<file path="src/rtl/judge_sched_if.sv">
// Judge-stream bundle between the lane judges / score controller and judge_sched.
interface judge_sched_if #(
    parameter int LANES = 4
);
    logic                 i_clear;
    logic                 i_pause;
    logic [LANES-1:0]     i_lane_valid;
    logic [2*LANES-1:0]   i_lane_judge;
    logic [1:0]           o_judge;
    logic                 o_valid;
    logic [2:0]           o_lane;
    logic [LANES-1:0]     o_overflow;
    logic [15:0]          o_combo;
    logic [15:0]          o_max_combo;

    modport master (
        output i_clear, i_pause, i_lane_valid, i_lane_judge,
        input  o_judge, o_valid, o_lane, o_overflow, o_combo, o_max_combo
    );
    modport slave (
        input  i_clear, i_pause, i_lane_valid, i_lane_judge,
        output o_judge, o_valid, o_lane, o_overflow, o_combo, o_max_combo
    );
endinterface

</file>
<file path="src/rtl/judge_sched.sv">
// Round-robin serializer of per-lane judge events into one 2-bit stream, idle (00) after each event.
// Define JUDGE_COMBO_EN to build the combo / max-combo counters; otherwise they read 0.

// One pending event slot per lane.
module judge_lane (
    input  logic       clk,
    input  logic       rst,
    input  logic       i_clear,
    input  logic       i_valid,
    input  logic [1:0] i_code,
    input  logic       i_grant,
    output logic       o_pend,
    output logic [1:0] o_code,
    output logic       o_ovf
);
    logic       pend_q, pend_d;
    logic [1:0] code_q, code_d;
    logic       ovf_q, ovf_d;
    logic       capture;

    always_comb begin
        capture = i_valid && (i_code != 2'b00);
        pend_d  = pend_q;
        code_d  = code_q;
        ovf_d   = ovf_q;
        if (i_clear) begin
            pend_d = 1'b0;
            code_d = 2'b00;
            ovf_d  = 1'b0;
        end else if (i_grant) begin
            // Slot frees on this edge, so a same-edge event refills it.
            pend_d = capture;
            if (capture) code_d = i_code;
        end else if (capture) begin
            if (pend_q) begin
                ovf_d = 1'b1;
            end else begin
                pend_d = 1'b1;
                code_d = i_code;
            end
        end
    end

    always_ff @(posedge clk or posedge rst) begin
        if (rst) begin
            pend_q <= 1'b0;
            code_q <= 2'b00;
            ovf_q  <= 1'b0;
        end else begin
            pend_q <= pend_d;
            code_q <= code_d;
            ovf_q  <= ovf_d;
        end
    end

    assign o_pend = pend_q;
    assign o_code = code_q;
    assign o_ovf  = ovf_q;
endmodule

module judge_sched #(
    parameter int LANES      = 4,
    parameter int GAP_CYCLES = 1
) (
    input  logic          clk,
    input  logic          rst,
    judge_sched_if.slave  bus
);
    typedef enum logic [1:0] {IDLE, ISSUE, GAP} state_t;

    state_t                 state_q, state_d;
    logic [3:0]             gap_q, gap_d;
    logic [2:0]             rr_q, rr_d;
    logic [1:0]             judge_q, judge_d;
    logic                   valid_q, valid_d;
    logic [2:0]             lane_q, lane_d;

    logic [LANES-1:0]       pend;
    logic [LANES-1:0][1:0]  lane_code;
    logic [LANES-1:0]       gnt_vec;
    logic [7:0]             pend8;
    logic [7:0][1:0]        code8;
    logic                   found;
    logic [2:0]             gnt_lane;
    logic [3:0]             idx;
    logic                   do_grant;

    for (genvar g = 0; g < LANES; g++) begin : g_lane
        judge_lane u_lane (
            .clk     (clk),
            .rst     (rst),
            .i_clear (bus.i_clear),
            .i_valid (bus.i_lane_valid[g]),
            .i_code  (bus.i_lane_judge[2*g+1 -: 2]),
            .i_grant (gnt_vec[g]),
            .o_pend  (pend[g]),
            .o_code  (lane_code[g]),
            .o_ovf   (bus.o_overflow[g])
        );
    end

    // Rotating priority search starting at rr_q, widened to 8 lanes for uniform indexing.
    always_comb begin
        pend8    = 8'(pend);
        code8    = '0;
        for (int i = 0; i < LANES; i++) code8[i] = lane_code[i];
        found    = 1'b0;
        gnt_lane = 3'd0;
        idx      = 4'd0;
        for (int i = 0; i < LANES; i++) begin
            idx = 4'({1'b0, rr_q}) + 4'(i);
            if (idx >= 4'(LANES)) idx = idx - 4'(LANES);
            if (!found && pend8[idx[2:0]]) begin
                found    = 1'b1;
                gnt_lane = idx[2:0];
            end
        end
    end

    always_comb begin
        state_d  = state_q;
        gap_d    = gap_q;
        rr_d     = rr_q;
        judge_d  = 2'b00;
        valid_d  = 1'b0;
        lane_d   = lane_q;
        do_grant = 1'b0;
        case (state_q)
            IDLE: begin
                if (found && !bus.i_pause) begin
                    do_grant = 1'b1;
                    state_d  = ISSUE;
                    judge_d  = code8[gnt_lane];
                    valid_d  = 1'b1;
                    lane_d   = gnt_lane;
                    rr_d     = (gnt_lane == 3'(LANES-1)) ? 3'd0 : gnt_lane + 3'd1;
                end
            end
            ISSUE: begin
                state_d = GAP;
                gap_d   = 4'd0;
            end
            GAP: begin
                if (gap_q == 4'(GAP_CYCLES-1)) state_d = IDLE;
                else                           gap_d   = gap_q + 4'd1;
            end
            default: state_d = IDLE;
        endcase
        if (bus.i_clear) begin
            state_d  = IDLE;
            gap_d    = 4'd0;
            rr_d     = 3'd0;
            judge_d  = 2'b00;
            valid_d  = 1'b0;
            lane_d   = 3'd0;
            do_grant = 1'b0;
        end
    end

    always_comb begin
        for (int i = 0; i < LANES; i++) gnt_vec[i] = do_grant && (gnt_lane == 3'(i));
    end

    always_ff @(posedge clk or posedge rst) begin
        if (rst) begin
            state_q <= IDLE;
            gap_q   <= 4'd0;
            rr_q    <= 3'd0;
            judge_q <= 2'b00;
            valid_q <= 1'b0;
            lane_q  <= 3'd0;
        end else begin
            state_q <= state_d;
            gap_q   <= gap_d;
            rr_q    <= rr_d;
            judge_q <= judge_d;
            valid_q <= valid_d;
            lane_q  <= lane_d;
        end
    end

    assign bus.o_judge = judge_q;
    assign bus.o_valid = valid_q;
    assign bus.o_lane  = lane_q;

`ifdef JUDGE_COMBO_EN
    logic [15:0] combo_q, combo_d;
    logic [15:0] max_q, max_d;

    always_comb begin
        combo_d = combo_q;
        max_d   = max_q;
        if (bus.i_clear) begin
            combo_d = 16'd0;
            max_d   = 16'd0;
        end else if (do_grant) begin
            // Hits (11/10) extend the combo; a Miss (01) breaks it.
            if (judge_d[1]) combo_d = (combo_q == 16'hFFFF) ? combo_q : combo_q + 16'd1;
            else            combo_d = 16'd0;
            if (combo_d > max_q) max_d = combo_d;
        end
    end

    always_ff @(posedge clk or posedge rst) begin
        if (rst) begin
            combo_q <= 16'd0;
            max_q   <= 16'd0;
        end else begin
            combo_q <= combo_d;
            max_q   <= max_d;
        end
    end

    assign bus.o_combo     = combo_q;
    assign bus.o_max_combo = max_q;
`else
    assign bus.o_combo     = 16'd0;
    assign bus.o_max_combo = 16'd0;
`endif
endmodule

</file>
<file path="src/flat_wrapper.sv">
// flat-port wrapper written by rule: the top's interface ports become plain ports
module judge_sched_flat 
#(
    parameter int LANES      = 4,
    parameter int GAP_CYCLES = 1
)
  (clk, rst, bus_i_clear, bus_i_pause, bus_i_lane_valid, bus_i_lane_judge, bus_o_judge, bus_o_valid, bus_o_lane, bus_o_overflow, bus_o_combo, bus_o_max_combo);
  judge_sched_if #(.LANES(LANES)) bus_i ();
  input  logic clk;
  input  logic rst;
  input wire logic [$bits(bus_i.i_clear)-1:0] bus_i_clear;
  input wire logic [$bits(bus_i.i_pause)-1:0] bus_i_pause;
  input wire logic [$bits(bus_i.i_lane_valid)-1:0] bus_i_lane_valid;
  input wire logic [$bits(bus_i.i_lane_judge)-1:0] bus_i_lane_judge;
  output wire logic [$bits(bus_i.o_judge)-1:0] bus_o_judge;
  output wire logic [$bits(bus_i.o_valid)-1:0] bus_o_valid;
  output wire logic [$bits(bus_i.o_lane)-1:0] bus_o_lane;
  output wire logic [$bits(bus_i.o_overflow)-1:0] bus_o_overflow;
  output wire logic [$bits(bus_i.o_combo)-1:0] bus_o_combo;
  output wire logic [$bits(bus_i.o_max_combo)-1:0] bus_o_max_combo;
  assign bus_i.i_clear = bus_i_clear;
  assign bus_i.i_pause = bus_i_pause;
  assign bus_i.i_lane_valid = bus_i_lane_valid;
  assign bus_i.i_lane_judge = bus_i_lane_judge;
  assign bus_o_judge = bus_i.o_judge;
  assign bus_o_valid = bus_i.o_valid;
  assign bus_o_lane = bus_i.o_lane;
  assign bus_o_overflow = bus_i.o_overflow;
  assign bus_o_combo = bus_i.o_combo;
  assign bus_o_max_combo = bus_i.o_max_combo;
  judge_sched #(.LANES(LANES), .GAP_CYCLES(GAP_CYCLES)) u_core (.clk(clk), .rst(rst), .bus(bus_i));
endmodule
</file>
<file path="config.mk">
export PLATFORM = asap7
export DESIGN_NAME = judge_sched_flat
export DESIGN_NICKNAME = d
export VERILOG_FILES = /design/src/rtl/judge_sched_if.sv /design/src/rtl/judge_sched.sv /design/src/flat_wrapper.sv
export SDC_FILE = /design/constraint.sdc
export NUM_CORES = 1
export LEC_CHECK = 0
export BUFFER_PORTS_ARGS = -buffer_cell BUFx2_ASAP7_75t_R
export CORE_MARGIN = 3
export CORE_UTILIZATION = 38
export CORNER = WC
export DETAILED_ROUTE_END_ITERATION = 8
export PLACE_DENSITY = 0.73
export SETUP_SLACK_MARGIN = 30.0
export SYNTH_ARGS = -nofsm -noshare
export SYNTH_HDL_FRONTEND = slang
export SYNTH_SLANG_ARGS = --single-unit
</file>
<file path="constraint.sdc">
# times in ps, capacitances in fF
create_clock -name clk -period 583 [get_ports clk]
set_clock_uncertainty 20 [all_clocks]
set_input_delay 58.3 -clock clk [delete_from_list [all_inputs] [get_ports clk]]
set_output_delay 58.3 -clock clk [all_outputs]
set_load 2 [all_outputs]
</file>
==> Yosys cells after proc, flatten, opt, wreduce, memory -nomap -nowiden <==
Cells that the tools add are included.
{ "word_totals": {"ff_bits": 31, "output_inout_bits": 42, "inputBits": 16, "elab_cells": 191} }
{ "classes": {"n_mux": 90, "add_sub_neg": 9, "n_lt_le_gt_ge": 9, "n_eq_ne": 16, "reduce_logical": 49} }
{ "op_table": {"columns": ["cell", "count"], "rows": [
  ["2-to-1 mux 2 bit", 27],
  ["2-to-1 mux 3 bit", 15],
  ["2-to-1 mux 1 bit", 39],
  ["nonzero test 2 bit", 14],
  ["< comparator 3 x 4 -> 1 bit (second input constant)", 5],
  ["!= test 3 bit (second input constant)", 5],
  ["nonzero test 3 bit", 5],
  ["AND reduction 2 bit", 7],
  ["binary-select mux 1 bit (select 3 bit)", 4],
  [">= comparator 4 x 3 -> 1 bit (second input constant)", 3],
  ["logical AND 1 bit", 12],
  ["AND reduction 3 bit", 4],
  ["subtractor 3 bit (second input constant)", 4],
  ["adder 3 x 2 -> 4 bit (second input constant)", 2],
  ["2-to-1 mux 4 bit", 2],
  ["!= test 2 bit (second input constant)", 4],
  ["case mux 4 bit (2 select lines)", 1],
  ["binary-select mux 2 bit (select 3 bit)", 1],
  ["== test 3 x 2 -> 1 bit (second input constant)", 2],
  ["!= test 3 x 2 -> 1 bit (second input constant)", 2],
  ["case mux 2 bit (3 select lines)", 1],
  ["adder 3 x 1 -> 4 bit (second input constant)", 1],
  ["adder 4 x 1 -> 4 bit (second input constant)", 1],
  ["logical NOT 1 bit", 4],
  ["8 further kinds", 8]
]} }

==> Longest topological paths before layout <==
Gate-level depths: netlist (run 1).
{ "depth": {"ltp_word": 21, "ltp_mapped": 10, "ltp_nobuf": 7} }

==> Modules after synthesis <==
From an unflattened synthesis (run 1), not the netlist that was laid out.
{ "hier_totals": {"cells_unflattened": 206, "hier_area_um2": 25.573} }
{ "by_module_without_submodules": {"columns": ["module", "area_each_um2", "seq_area_each_um2", "n_inst", "cells_each"], "rows": [
  ["judge_sched", 13.676, 4.928, 1, 118],
  ["judge_lane", 2.974, 1.516, 4, 22]
]} }

==> Worst setup path before layout (run 1) <==
No wires, ideal clock.
{ "synth_timing": {"path_type": "reg2reg", "from": "reg u_core.g_lane[2].u_lane.pend_q", "to": "reg u_core.g_lane[2].u_lane.code_q[0]", "path_slack_ps": 132.1, "required_time_ps": 530.5, "synth_period_minus_slack_ps": 450.9, "path_buffers": 2, "path_stages_with_launch": 10, "setup_ps": 32.5, "arrival_ps": 398.4, "cell_sequence": "DFFASRHQNx1 AND4x1 OR3x1 BUFx6f INVx8 AO31x2 NAND2x2 NAND2x1 OA211x2 BUFx6f"} }
{ "synth_via": {"elab_chain_cells": 19, "elab_cells_between_ends": 32, "classes_between": "2 x eq/ne; 21 x mux; 9 x reduce/logical"} }
{ "synth_lines": {"columns": ["item", "line", "source"], "rows": [
  ["start, declared", "judge_sched.sv:16", "logic pend_q, pend_d;"],
  ["start signal, assigned", "judge_sched.sv:50", "pend_q <= pend_d;"],
  ["binary-select mux 1 bit (select 3 bit)", "judge_sched.sv:113", "if (!found && pend8[idx[2:0]]) begin"],
  ["2-to-1 mux 1 bit (implied by the code)", "judge_sched.sv:113", null],
  ["2-to-1 mux 1 bit", "judge_sched.sv:113", null],
  ["logical NOT 1 bit", "judge_sched.sv:113", null],
  ["logical AND 1 bit", "judge_sched.sv:113", null],
  ["2-to-1 mux 1 bit", "judge_sched.sv:113", null],
  ["logical NOT 1 bit", "judge_sched.sv:113", null],
  ["logical AND 1 bit", "judge_sched.sv:113", null],
  ["[3 not listed]", null, null],
  ["2-to-1 mux 1 bit", "judge_sched.sv:113", null],
  ["logical AND 1 bit", "judge_sched.sv:130", "if (found && !bus.i_pause) begin"],
  ["2-to-1 mux 1 bit", "judge_sched.sv:130", null],
  ["2-to-1 mux 1 bit", "judge_sched.sv:128", "case (state_q)"],
  ["2-to-1 mux 1 bit", "judge_sched.sv:149", "if (bus.i_clear) begin"],
  ["logical AND 1 bit", "judge_sched.sv:161", "for (int i = 0; i < LANES; i++) gnt_vec[i] = do_grant && (gnt_lane == 3'(i));"],
  ["!= test 3 bit (no line) / 2-to-1 mux 2 bit (equally long branches)", null, null],
  ["AND reduction 2 bit (no line) / 2-to-1 mux 2 bit (equally long branches)", null, null],
  ["end signal, assigned", "judge_sched.sv:51", "code_q <= code_d;"],
  ["end, declared", "judge_sched.sv:17", "logic [1:0] code_q, code_d;"]
]} }
Several ways; a longest one is shown, not always the timed one. The select of a mux whose other input is x is not followed.
A chain may end at the register's enable or synchronous reset.

==> Final worst setup path (run 1) <==
{ "layout_timing": {"from": "reg u_core.rr_q[1]", "to": "reg u_core.judge_q[0], in the netlist u_core.bus.o_judge[0]"} }
{ "layout_via": {"elab_chain_cells": 19, "elab_cells_between_ends": 43, "classes_between": "7 x add/sub; 4 x order compare; 25 x mux; 7 x reduce/logical"} }
{ "layout_lines": {"columns": ["item", "line", "source"], "rows": [
  ["start, declared", "judge_sched.sv:73", "logic [2:0] rr_q, rr_d;"],
  ["start signal, assigned", "judge_sched.sv:175", "rr_q <= rr_d;"],
  ["branches (longest 16 deep; another with adder 3 x 1 -> 4 bit)", null, null],
  ["2-to-1 mux 2 bit (*)", "judge_sched.sv:130", null],
  ["2-to-1 mux 2 bit (*)", "judge_sched.sv:128", null],
  ["2-to-1 mux 2 bit (*)", "judge_sched.sv:149", null],
  ["named net u_core.judge_d[0]", "judge_sched.sv:74", "logic [1:0] judge_q, judge_d;"],
  ["end signal, assigned", "judge_sched.sv:176", "judge_q <= judge_d;"],
  ["end, declared", "judge_sched.sv:74", null]
]} }
Mark *: on every way through the listed nets, which the timed path passes. The select of a mux whose other input is x is not followed.

==> reports/results.txt, run 1 <==
Once the clock tree was built, the resizer swapped 0 gates to a different size. The category of the worst setup path capture point is a flip-flop. The clock-pin slew on the worst setup and hold paths was 43 ps.

Ranked by instance count, the synthesized netlist is headed by BUFx2_ASAP7_75t_R (40), DFFASRHQNx1_ASAP7_75t_R (29), INVx1_ASAP7_75t_R (28). The tools report the combinational share of power as 34.2%. For this run, design rule violations remaining after detail routing come to 0.

The worst path in the final design needs a cycle of 495 ps, including I/O delays and setup. The sort of element at the start of the critical path was a flip-flop. The most used flip-flop cell after synthesis is DFFASRHQNx1_ASAP7_75t_R. Registers take 11.0 sq um. Setup repair after global routing left no endpoint under its margin. For this block, the routed nets add up to 605 um of wire. Setup total negative slack on the finished layout was measured at 0 ps. Data on the critical path is required at its endpoint by 610 ps.

Summing all placed instances gives a cell area of 31.1 sq um. The core region area was 71.9 sq um; the final standard cell count with taps included and fillers excluded was 342. The final critical path takes up 84.8% of the cycle. The largest single stage delay on the critical path is 158 ps. For this configuration, the core starts out at a cell density of 39.6%.

Aggregate global routing overflow: 0. The total net switching power was 37.6 uW; the length in cells of the worst reg-to-reg path was 6. Setup slack on the worst reg-to-reg path comes out at 88 ps. Reg-to-reg critical path startpoint: u_core.rr_q[1]. Dividing the detail-routed via count by the number of cells gives 5.67.

The count of different cell masters after synthesis was 34; the maximum count of clock buffers along a single path was 2. The final HPWL from detailed placement was 492 um. Synthesis handed over a netlist of 223 instances. The first global-routing pass estimated 915 um of wire. For the worst path arrival time, the log shows 521 ps. The biggest area contributor in the post-synthesis netlist is DFFASRHQNx1_ASAP7_75t_R.

A synthesized cell averages 0.128 sq um. Counting flops with an async set or reset pin after synthesis yields a share of 100%. In this run the vertical extent of the chip is 14.7 um. Leading cell type by number of instances after synthesis: BUFx2_ASAP7_75t_R. Per-cell routed wire length: 1.77 um.

At the later pin of the worst-skew pair, clock insertion delay measures 74 ps. Entering global routing, the biggest net connects 30 pins. The antenna cell count came out at 0. The terminus of the critical flop-to-flop path was u_core.bus.o_judge[0]. The number of DRC markers in iteration 0 was 30.

In this run, CTS created clock tree buffers numbering 5. After synthesis the netlist holds a flip-flop and latch count of 29. The transition time at the pin with the least slew margin was 191 ps.

The layout has 382 filler cells. Setup violations remaining at the end of the flow were counted as 0. In this run the tool buffered the top-level ports with 24 buffer cells.

Of the total power, the share spent switching nets is 38.3%. The logs give 12.2 sq um for the area of combinational cells with multiple inputs and 0 for the number of hold violations in the final report. The final layout contains 296 nets. In the final layout, the share of cells above drive strength 1 is 28.2%. In this run the count of I/O pins placed on the die edge is 58. The max-cap violation count is 0. The share of the Yosys chip area taken by registers is 38.6%.

In this run the biggest area consumer among cell types represents 38.6% of the synthesized area. The maximum fanout count along the critical path works out to 12. The total instance count after detailed placement was 325; the final max-slew violation count was 0. The slowest stage of the critical path is the DFFASRHQNx1_ASAP7_75t_R cell. TritonCTS built the clock tree.

For the count of yosys warnings during synthesis, the log shows 1. At the end of routability-driven placement, the weighted congestion stood at 0.497. The number of global-route vias before repair is 1841, and the power per unit of standard cell area is 3030 nW/um^2.

The worst pin sits at a relative slew slack of 40.4%. The first TritonRoute pass finished after 2 iterations. The worst setup path is of the reg -> reg kind. The die covers 215 sq um. Die extent in x: 14.7 um. After routing the design area is 32.4 sq um. Internal power: 60.4 uW. The tree built by TritonCTS fans out to 29 sinks. The fmax is 2.02 GHz, and the CTS H-tree depth is 2.

Signed area change from the synthesized netlist to the final layout: 13.9%. Summing over every cut layer, the via total after detailed routing is 1939. The signal on the critical path passes through INVx1 > AO21x1 > AO222x2 > AND2x2 > AOI211x1 > OA21x2. Sorting the synthesized cells by area gives the leading types as DFFASRHQNx1_ASAP7_75t_R (39%), BUFx2_ASAP7_75t_R (10%), AO21x1_ASAP7_75t_R (4.9%).

The worst IR drop on VDD is 0.960 mV. Clock tree synthesis selected as its root buffer the cell BUFx2_ASAP7_75t_R. The total global routing track utilization is 3.38%, and the part of the power in registers is 37.6%.

For the row count, the log shows 31. The mapped netlist covers 28.5 sq um. Summed over all cells, the static leakage comes to 0.287 uW.

In this run, the clock network consumes 28.2% of the power. The run gives 0 as the number of nets with antenna violations after detailed routing. The flow ran to the end, and the final reports show no timing, DRC or antenna violations. The worst hold path belongs to the class in -> async.
-- per-layer routing --
metal | vias to the layer above | wire length (um) | track usage (%)
M1 | 752 | - | -
M4 | 41 | 83 | 2.47
M3 | 122 | 265 | 6.30
M6 | 0 | 0 | 0
M7 | - | 0 | 0
M5 | 0 | 48 | 1.72
M2 | 1024 | 208 | 6.22
-- placed cells by master (no fill, tap or decap), types with 2 or more instances in the layout --
master	count
TIEHIx1_ASAP7_75t_R	29
OR3x1_ASAP7_75t_R	8
TIELOx1_ASAP7_75t_R	33
NAND2x1_ASAP7_75t_R	13
OA211x2_ASAP7_75t_R	3
DFFASRHQNx1_ASAP7_75t_R	29
BUFx2_ASAP7_75t_R	43
OR5x1_ASAP7_75t_R	2
OAI21x1_ASAP7_75t_R	7
INVx1_ASAP7_75t_R	27
OA21x2_ASAP7_75t_R	13
AND3x1_ASAP7_75t_R	3
AND2x2_ASAP7_75t_R	7
AND4x1_ASAP7_75t_R	6
AOI211x1_ASAP7_75t_R	2
AO21x1_ASAP7_75t_R	16
OAI22x1_ASAP7_75t_R	4
AOI21x1_ASAP7_75t_R	10
NOR2x1_ASAP7_75t_R	10
OR2x2_ASAP7_75t_R	2
-- layout make-up --
class / count / area share [%]
Tap cell: 62 / 5.58
Sequential cell: 29 / 33.9
Inverter: 29 / 4.27
Clock buffer: 7 / 1.89
Multi-Input combinational cell: 116 / 37.7
Tie cell: 62 / 8.36
Timing Repair Buffer: 37 / 8.32
-- worst max-delay path by stage --
stage	from	endpoint	slack, ps
floorplan	u_core.g_lane[2].u_lane.o_pend	u_core.g_lane[2].u_lane.o_code[0]	132
global placement	u_core.rr_q[1]	u_core.bus.o_judge[1]	105
detailed placement	u_core.rr_q[1]	u_core.bus.o_judge[0]	101
CTS	u_core.rr_q[1]	u_core.bus.o_judge[0]	93
global route	u_core.rr_q[1]	u_core.bus.o_judge[0]	73
finish	u_core.rr_q[1]	u_core.bus.o_judge[0]	88
-- metrics by stage --
| stage | utilization, % | worst slack [ps] | total power [uW] | hold slack, ps |
|---|---|---|---|---|
| finish | 45.1 | 88.5 | 98.3 | 0.0643 |
| global route | 45.1 | 72.6 | 103 | 3.66 |
| CTS | 45.1 | 93.5 | 98.6 | 3.56 |
| detailed placement | 43.3 | 101 | 70.2 | 63.2 |
| global placement | 43.3 | 105 | 70.1 | 62.3 |
| floorplan | - | 132 | 69.9 | 41.7 |
-- logic make-up after synthesis --
family | synth area share, %
AOI/OAI and AO/OA | 24.7
xor gates and xnor gates | 1.13
buffers and inverters | 18.1
DFF | 38.6
other | 0.307
and+or+nand+nor | 17.1
-- power by group through the flow --
stage / clock network (uW) / registers (uW) / logic, uW
3_3_place_gp: 0 / 37.9 / 32.2
4_1_cts: 28.2 / 37.0 / 33.4
6_report: 27.7 / 37.0 / 33.6
2_1_floorplan: 0 / 36.2 / 33.7
3_5_place_dp: 0 / 37.9 / 32.3
5_1_grt: 29.4 / 37.3 / 35.9
-- critical path: cells and delay by family, from the launching register on --
kind / cells / cell delay, ps
buf+inv: 1 / 57
simple gates: 1 / 44
flops: 1 / 158
compound gates: 4 / 187
-- state kept, by name, indices dropped and copies added, names as in the netlist, 2 cells and up --
| name | count |
|---|---|
| u_core.bus.o_judge | 2 |
| u_core.bus.o_lane | 2 |
| u_core.g_lane.u_lane.o_code | 8 |
| u_core.g_lane.u_lane.o_ovf | 4 |
| u_core.g_lane.u_lane.o_pend | 4 |
| u_core.gap_q | 4 |
| u_core.rr_q | 2 |
| u_core.state_q | 2 |
-- repair_timing --
action	CTS	global route
hold buffers	10	0
hold endpoints to repair	6	0
setup buffers	0	0
No activity file was read; power rests on OpenSTA's default activity.
==> run 2: changes to the inputs <==
==> constraint.sdc (replaced) <==
# times in ps, capacitances in fF
create_clock -name clk -period 497 [get_ports clk]
set_clock_uncertainty 20 [all_clocks]
set_input_delay 49.7 -clock clk [delete_from_list [all_inputs] [get_ports clk]]
set_output_delay 49.7 -clock clk [all_outputs]
set_load 2 [all_outputs]
==> run 2 against run 1 <==
First-iteration DRC count fell by 43%. Register-to-register slack got worse by 45 ps. Flip-flop and latch count did not move. Combinational power rose by 26%.
==> reports/results.txt, run 2 (synthesized netlist as in run 1, its figures left out) <==
The tools report the number of global-route vias before repair as 1942. The logs give 0 for the detailed-route DRC error count and 201 um for the routed length on M2. The clock passes through at most 2 buffers.

TritonCTS built the clock tree. IR analysis of the VDD net gives a maximum drop of 1.04 mV. In this design, the stage delay of the slowest critical-path cell is 132 ps. The flow ran to the end, and the final reports show no timing, DRC or antenna violations. Summed over all cells, the static leakage comes to 0.304 uW.

The tools report the number of optimization iterations in the first detailed-route pass as 2. For the post-route worst hold slack, the log shows 4.41 ps. Entering global routing, the biggest net connects 30 pins. The layout has 379 filler cells. Antenna cell count: 0. The weighted congestion reported at the end of routability-driven placement is 0.536.

The total negative setup slack was 0 ps; the number of nets in the layout was 311. The signal on the critical path passes through AND2x2 > AO21x1 > AO222x2 > INVx1 > AOI211x1 > OA21x2. The number of hold violations in the final report is 0, and the aggregate global routing overflow is 0. The first global-routing pass estimated 969 um of wire.

Summing over every cut layer, the via total after detailed routing is 2025. At the placement stage, the worst setup path has a slack of 36.1 ps. In this run the remaining antenna-violating nets after routing total 0. The worst hold-check path type was in -> reg. The worst path buffer plus inverter count is 1, and the per-cell routed wire length is 1.73 um. For the row count, the log shows 31.

The die boundary height is 14.7 um. The floorplan step defined a core boundary enclosing 71.9 sq um. Setup repair after global routing left no endpoint under its margin.

The routed design has 619 um of wire. The routed design uses 267 um of M3 wire. The run gives 2.21 GHz as the fmax. Across all setup checks in the final design, the least slack found is 43.8 ps. In the finished design, the share of the clock period the worst path needs comes to 91.2%. Leaving out fill and tap cells, the most frequent cell in the layout is BUFx2_ASAP7_75t_R. The max-cap violation count is 0. The die extent in x was 14.7 um; the data required time at the worst endpoint was 546 ps. Of all nets on the critical path, the largest fanout is 9. The critical path is of the reg -> reg type.

STA classifies the critical path startpoint as a flip-flop. In this run the tool buffered the top-level ports with 24 buffer cells. The worst pin sits at a relative slew slack of 39.9%.

The full die area was 215 sq um. The H-tree generated during clock tree synthesis spans 2 levels. Global routing used 3.53% of the available tracks across all layers.

The register with the most flip-flops in the layout has 8 of them. The final max-slew violation count is 0, and the clock network latency to the later pin of the worst-skew pair is 75 ps. The cell family contributing the most delay on the critical path is compound AO/OA/AOI/OAI gates. Fraction of final layout cells sized beyond drive strength 1: 32.4%. Final standard cell utilization of the core: 46.8%. The tools report the initial standard-cell utilization of the core as 39.6%. Summed over all nets, the half-perimeter wirelength after detailed placement is 506 um. Dividing the detail-routed via count by the number of cells gives 5.66.

Clock-pin slew on the worst setup and hold paths: 43 ps. M4 wire length: 99 um. The tree is rooted in a BUFx2_ASAP7_75t_R. At the pin with the least slew margin, the transition time is 192 ps. In the layout the commonest cells are BUFx2_ASAP7_75t_R (58), TIELOx1_ASAP7_75t_R (33), DFFASRHQNx1_ASAP7_75t_R (29), TIEHIx1_ASAP7_75t_R (29), INVx1_ASAP7_75t_R (27). Signed area change from the synthesized netlist to the final layout: 18.1%. The detailed router finished its first iteration with 17 violations.

The finished layout holds 358 standard cells, fillers aside. Once placement completed, the tool counted placed cells totaling 328. On the critical path, the stage with the largest delay is an instance of DFFASRHQNx1_ASAP7_75t_R. Power spread over the standard cell area amounts to 3560 nW/um^2. The post-layout minimum cycle time was 453 ps. The setup-violating endpoint count in the final report is 0, and the worst path arrival time is 503 ps. The number of sinks on the clock net is 29. For this design the top-level I/O count stands at 58. The number of clock buffers inserted by TritonCTS is 5. The worst setup path is captured at a flip-flop.
[run 2: changes by cell type in the layout (fill, tap and decap cells not counted)]
cell / before / now
BUFx2_ASAP7_75t_R: 43 / 58
AO221x1_ASAP7_75t_R: 1 / 0
AO221x2_ASAP7_75t_R: 0 / 1
INVx3_ASAP7_75t_R: 0 / 1
[run 2: final cells by class]
type | count | area, sq um | share of cell area [%]
tie cells | 62 | 2.71 | 8.07
well taps | 62 | 1.81 | 5.38
clock buffers | 7 | 0.612 | 1.82
inverters | 29 | 1.39 | 4.12
repair buffers | 52 | 3.79 | 11.3
multi-input cells | 116 | 12.2 | 36.4
flip-flops and latches | 29 | 11.0 | 32.7
clock inverters | 1 | 0.0729 | 0.217
[run 2: path summary, 6_finish.rpt]
| kind | from | endpoint | slack (ps) | cells after the start |
|---|---|---|---|---|
| setup reg to reg | u_core.g_lane[1].u_lane.o_pend | u_core.bus.o_judge[1] | 44 | 6 |
| max in group asynchronous | rst | u_core.gap_q[1] | 385 | 3 |
| hold / removal | bus_i_lane_judge[2] | u_core.g_lane[1].u_lane.o_code[0] | 4 | 3 |
| setup / recovery | u_core.g_lane[1].u_lane.o_pend | u_core.bus.o_judge[1] | 44 | 6 |
| hold reg to reg | u_core.g_lane[2].u_lane.o_ovf | u_core.g_lane[2].u_lane.o_ovf | 61 | 1 |
| min in group asynchronous | rst | u_core.bus.o_lane[1] | 20 | 3 |
[run 2: worst register-to-register path: cells and delay by family, from the launching register on]
kind / cells / stage delay, ps
flops: 1 / 132
compound gates: 4 / 199
simple gates: 1 / 51
buf+inv: 1 / 46
[run 2: where the power goes]
group	switching, uW	internal, uW	total [uW]
logic	23.2	18.9	42.4
clock network	18.8	15.5	34.2
registers	3.88	38.9	42.8
[run 2: metrics by stage]
stage / instance area (sq um) / total power (uW)
final: 33.6 / 119
after global routing: 33.6 / 125
after CTS: 32.9 / 118
after detailed placement: 31.3 / 83.1
after global placement: 31.3 / 82.7
after floorplan: 31.1 / 81.9
[run 2: layer usage]
metal | vias to the layer above | share of wire (%) | GRT usage (%)
M1 | 783 | - | -
M2 | 1077 | 32 | 6.46
M3 | 129 | 43 | 6.47
M4 | 36 | 16 | 2.77
M5 | 0 | 8.2 | 1.76
M6 | 0 | 0 | 0
M7 | - | 0 | 0
[run 2: repair_timing]
action                                  4_1_cts  5_1_grt
setup buffers                                 0        7
endpoints found under the hold margin        36        3
hold buffers                                 12        3
resized for setup                             0        1
endpoints found under the setup margin        0        6
==> run 3: changes to the inputs <==
--- a/config.mk
+++ b/config.mk
@@ -14,4 +14,6 @@
 export SETUP_SLACK_MARGIN = 30.0
 export SYNTH_ARGS = -nofsm -noshare
 export SYNTH_HDL_FRONTEND = slang
+export SYNTH_HIERARCHICAL = 1
+export SYNTH_MINIMUM_KEEP_SIZE = 0
 export SYNTH_SLANG_ARGS = --single-unit
==> run 3 against run 2 <==
Utilization is 3.2 points higher. Maximum frequency down 3.8%. Critical path depth increased by 2. Synthesized area is 10% lower. Final cell count is 3.4% lower. Sequential power down 5%. Non-clock buffer count down 1. Highest routed layer unchanged.
==> reports/results.txt, run 3 <==
The post-route clock period utilization came out at 94.8%. Post-layout minimum cycle time: 471 ps. The transition time at the pin with the least slew margin was 164 ps. Leakage component of the power: 0.293 uW. The clock tree root driver cell is BUFx2_ASAP7_75t_R. In this run, distinct cell masters in the synthesized netlist total 25. At the end of the flow, the number of nets in the layout was 303.

The run finished with clean final reports. Of the total synthesized cell area, the portion taken by XOR and XNOR cells is 0.627%. The library cell used most frequently in the layout, excluding fill and tap cells, is BUFx2_ASAP7_75t_R.

For this configuration, the core starts out at a cell density of 40.1%. The first global-routing pass estimated 870 um of wire. The detailed router placed 1814 vias in this run. The cell type with the highest aggregate area in the netlist is DFFASRHQNx1_ASAP7_75t_R. The clock-pin slew on the worst setup and hold paths is 45 ps, and the full die area is 202 sq um.

Post-synthesis area per instance: 0.124 sq um. The total negative setup slack is 0 ps. The register with the most flip-flops in the layout has 8 of them.

The run gives 491 um as the final HPWL from detailed placement. The aggregate global routing overflow was 0; the core region area was 63.8 sq um. STA classifies the critical path startpoint as a flip-flop. Counting along the longest clock path gives a buffer depth of 2. After detailed placement, the total cell area comes to 29.6 sq um.

CTS built an H-tree with a depth of 2. The number of antenna diodes in the final layout is 0. The logs give 1738 for the number of global-route vias before repair and 75 ps for the clock network latency to the later pin of the worst-skew pair.

From synthesis to final layout, the design area changed by 24.7%. After synthesis, the largest family of logic cells by area is compound AO/OA/AOI/OAI gates. Global routing consumed, over all layers together, 3.47% of the routing resources.

Worst hold-check path type: in -> reg. Setup repair after global routing could not meet its margin everywhere. The critical path class was reg -> reg.

By area the synthesized netlist is led by DFFASRHQNx1_ASAP7_75t_R (43%), BUFx2_ASAP7_75t_R (9.4%), AOI21x1_ASAP7_75t_R (6.8%). IR analysis of the VDD net gives a maximum drop of 0.942 mV. The clock net in this run drives a total of 29 sinks. For the setup-violating endpoint count in the final report, the log shows 0. The worst pin sits at a relative slew slack of 48.7%. Of the total synthesized cell area, the portion taken by AND, OR, NAND and NOR gates is 15.6%. The data required time at the worst endpoint is 519 ps, and the number of optimization iterations in the first detailed-route pass is 3. The number of buffer cells added on primary ports was 24; the portion of synthesized cell area occupied by the leading cell type was 43.0%.

For this run, the register share of the synthesized area comes to 43.0%. By instance count, the leading cell after synthesis is INVx1_ASAP7_75t_R. Entering global routing, the biggest net connects 14 pins. The tightest hold path in the finished design has a slack of 16.1 ps. Max-cap violation count: 0. Power spread over the standard cell area amounts to 3410 nW/um^2. After floorplanning, the core was divided into 29 placement rows.

TritonCTS built the clock tree. The number of DRC markers in iteration 0 came out at 42. After detailed routing, the average wire length per cell comes to 1.66 um.

The worst path arrival time was 494 ps; the instance count of the mapped netlist was 206. With fillers left out, the area of the finished cells amounts to 31.9 sq um. The commonest cells after synthesis are INVx1_ASAP7_75t_R (36), BUFx2_ASAP7_75t_R (33), DFFASRHQNx1_ASAP7_75t_R (29). The die is 14.2 um wide.

Clock tree synthesis inserted a total of 5 buffers. 58 I/O pins were placed. The fraction of final layout cells sized beyond drive strength 1 is 31.6%, and the count of yosys warnings during synthesis is 37. The post-synthesis instance area was 25.6 sq um; the adder and majority cell fraction of the synthesized area was 0%. The number of hold violations in the final report was 0. Category of the worst setup path capture point: a flip-flop. The compound-gate portion of the synthesized area was 23.8%; the final wirelength was 574 um.

The die is 14.2 um tall. For this run, the leading register cell type out of synthesis is DFFASRHQNx1_ASAP7_75t_R. For the detailed-route DRC error count, the log shows 0. The top cell types in the final layout, fill and taps aside, are BUFx2_ASAP7_75t_R (57), TIELOx1_ASAP7_75t_R (33), INVx1_ASAP7_75t_R (32), DFFASRHQNx1_ASAP7_75t_R (29), TIEHIx1_ASAP7_75t_R (29).

The run gives 0.520 as the weighted congestion reported at the end of routability-driven placement. In the routed layout, each cell is associated on average with a via count of 5.24. Synthesis inferred 29 register bits.

Once detail routing completed, the nets flagged for antenna violations numbered 0. The final max-slew violation count was 0; the async set-reset flop share out of synthesis was 100%. For this run, the share of the core covered by cells in the final layout is 50.0%. Fill cells in the final layout number 351.

Based on the critical path, the design can be clocked at up to 2.12 GHz. Along the worst path, the maximum fanout reaches 6.
-- run 3: changes by cell type in the layout (fill, tap and decap cells not counted), sizes merged, moves of 3 or more --
cell	delta
OA211	+3
OAI22	-4
AO22	+3
AND4	-5
AOI21	+5
OA21	-4
INV	+8
NOR2	-4
-- run 3: stage by stage --
step,instances,setup WS (ps),total power (uW)
after global placement,318,34.6,72.5
final,346,25.8,109
after detailed placement,318,28.8,72.8
after floorplan,262,32.0,68.1
after CTS,341,28.2,108
after global routing,346,12.3,114
-- run 3: area by class of cell --
cell class,instances,area (sq um),area share (%)
Tap cell,58,1.69,5.30
Clock inverter,1,0.0729,0.229
Multi-Input combinational cell,101,10.4,32.5
Clock buffer,7,0.612,1.92
Timing Repair Buffer,51,3.72,11.7
Inverter,37,1.72,5.39
Sequential cell,29,11.0,34.5
Tie cell,62,2.71,8.50
-- run 3: path summary, 6_finish.rpt --
kind | from | end | slack [ps] | cells after the start
worst max-delay path | u_core/rr_q[1] | u_core/g_lane[0].u_lane/o_code[1] | 26 | 8
worst min-delay path | bus_i_lane_judge[7] | u_core/g_lane[3].u_lane/o_code[1] | 16 | 4
worst max register to register | u_core/rr_q[1] | u_core/g_lane[0].u_lane/o_code[1] | 26 | 8
worst min register to register | u_core/g_lane[0].u_lane/o_ovf | u_core/g_lane[0].u_lane/o_ovf | 63 | 1
max in group asynchronous | rst | u_core/bus.o_judge[1] | 395 | 3
min in group asynchronous | rst | u_core/bus.o_lane[0] | 17 | 3
-- run 3: metal layers --
layer  track usage [%]  wire length (um)  up-vias
M1                   -                 -      729
M2                6.19               176      940
M3                6.61               267      105
M4                2.68                83       40
M5                1.63                47        0
M6                   0                 0        0
M7                   0                 0        -
-- run 3: report_power, final --
group / internal (uW) / leakage (uW) / switching [uW] / total [uW]
Combinational: 13.6 / 0.226 / 20.2 / 34.0
Sequential: 38.3 / 0.0569 / 2.40 / 40.8
Clock: 15.4 / 0.0100 / 18.5 / 33.9
-- run 3: critical path, stage by stage, from the launching register on --
cell and delay, ps:
DFFASRHQNx1_ASAP7_75t_R 129, AND2x2_ASAP7_75t_R 54, AOI21x1_ASAP7_75t_R 17, OA211x2_ASAP7_75t_R 55, NOR2x2_ASAP7_75t_R 24, AND2x2_ASAP7_75t_R 38
OA21x2_ASAP7_75t_R 45, AO21x1_ASAP7_75t_R 36, AOI21x1_ASAP7_75t_R 18
-- run 3: logic make-up after synthesis --
family,Yosys count
compound gates,57
xor+xnor,1
buf+inv,70
flops,29
other cells,6
simple gates,43
-- run 3: repair_timing --
action / 4_1_cts / 5_1_grt
gates resized for setup: 1 / 4
endpoints found under the setup margin: 6 / 8
hold buffers: 14 / 1
pin swaps: 2 / 4
setup buffers: 1 / 4
hold endpoints to repair: 31 / 1
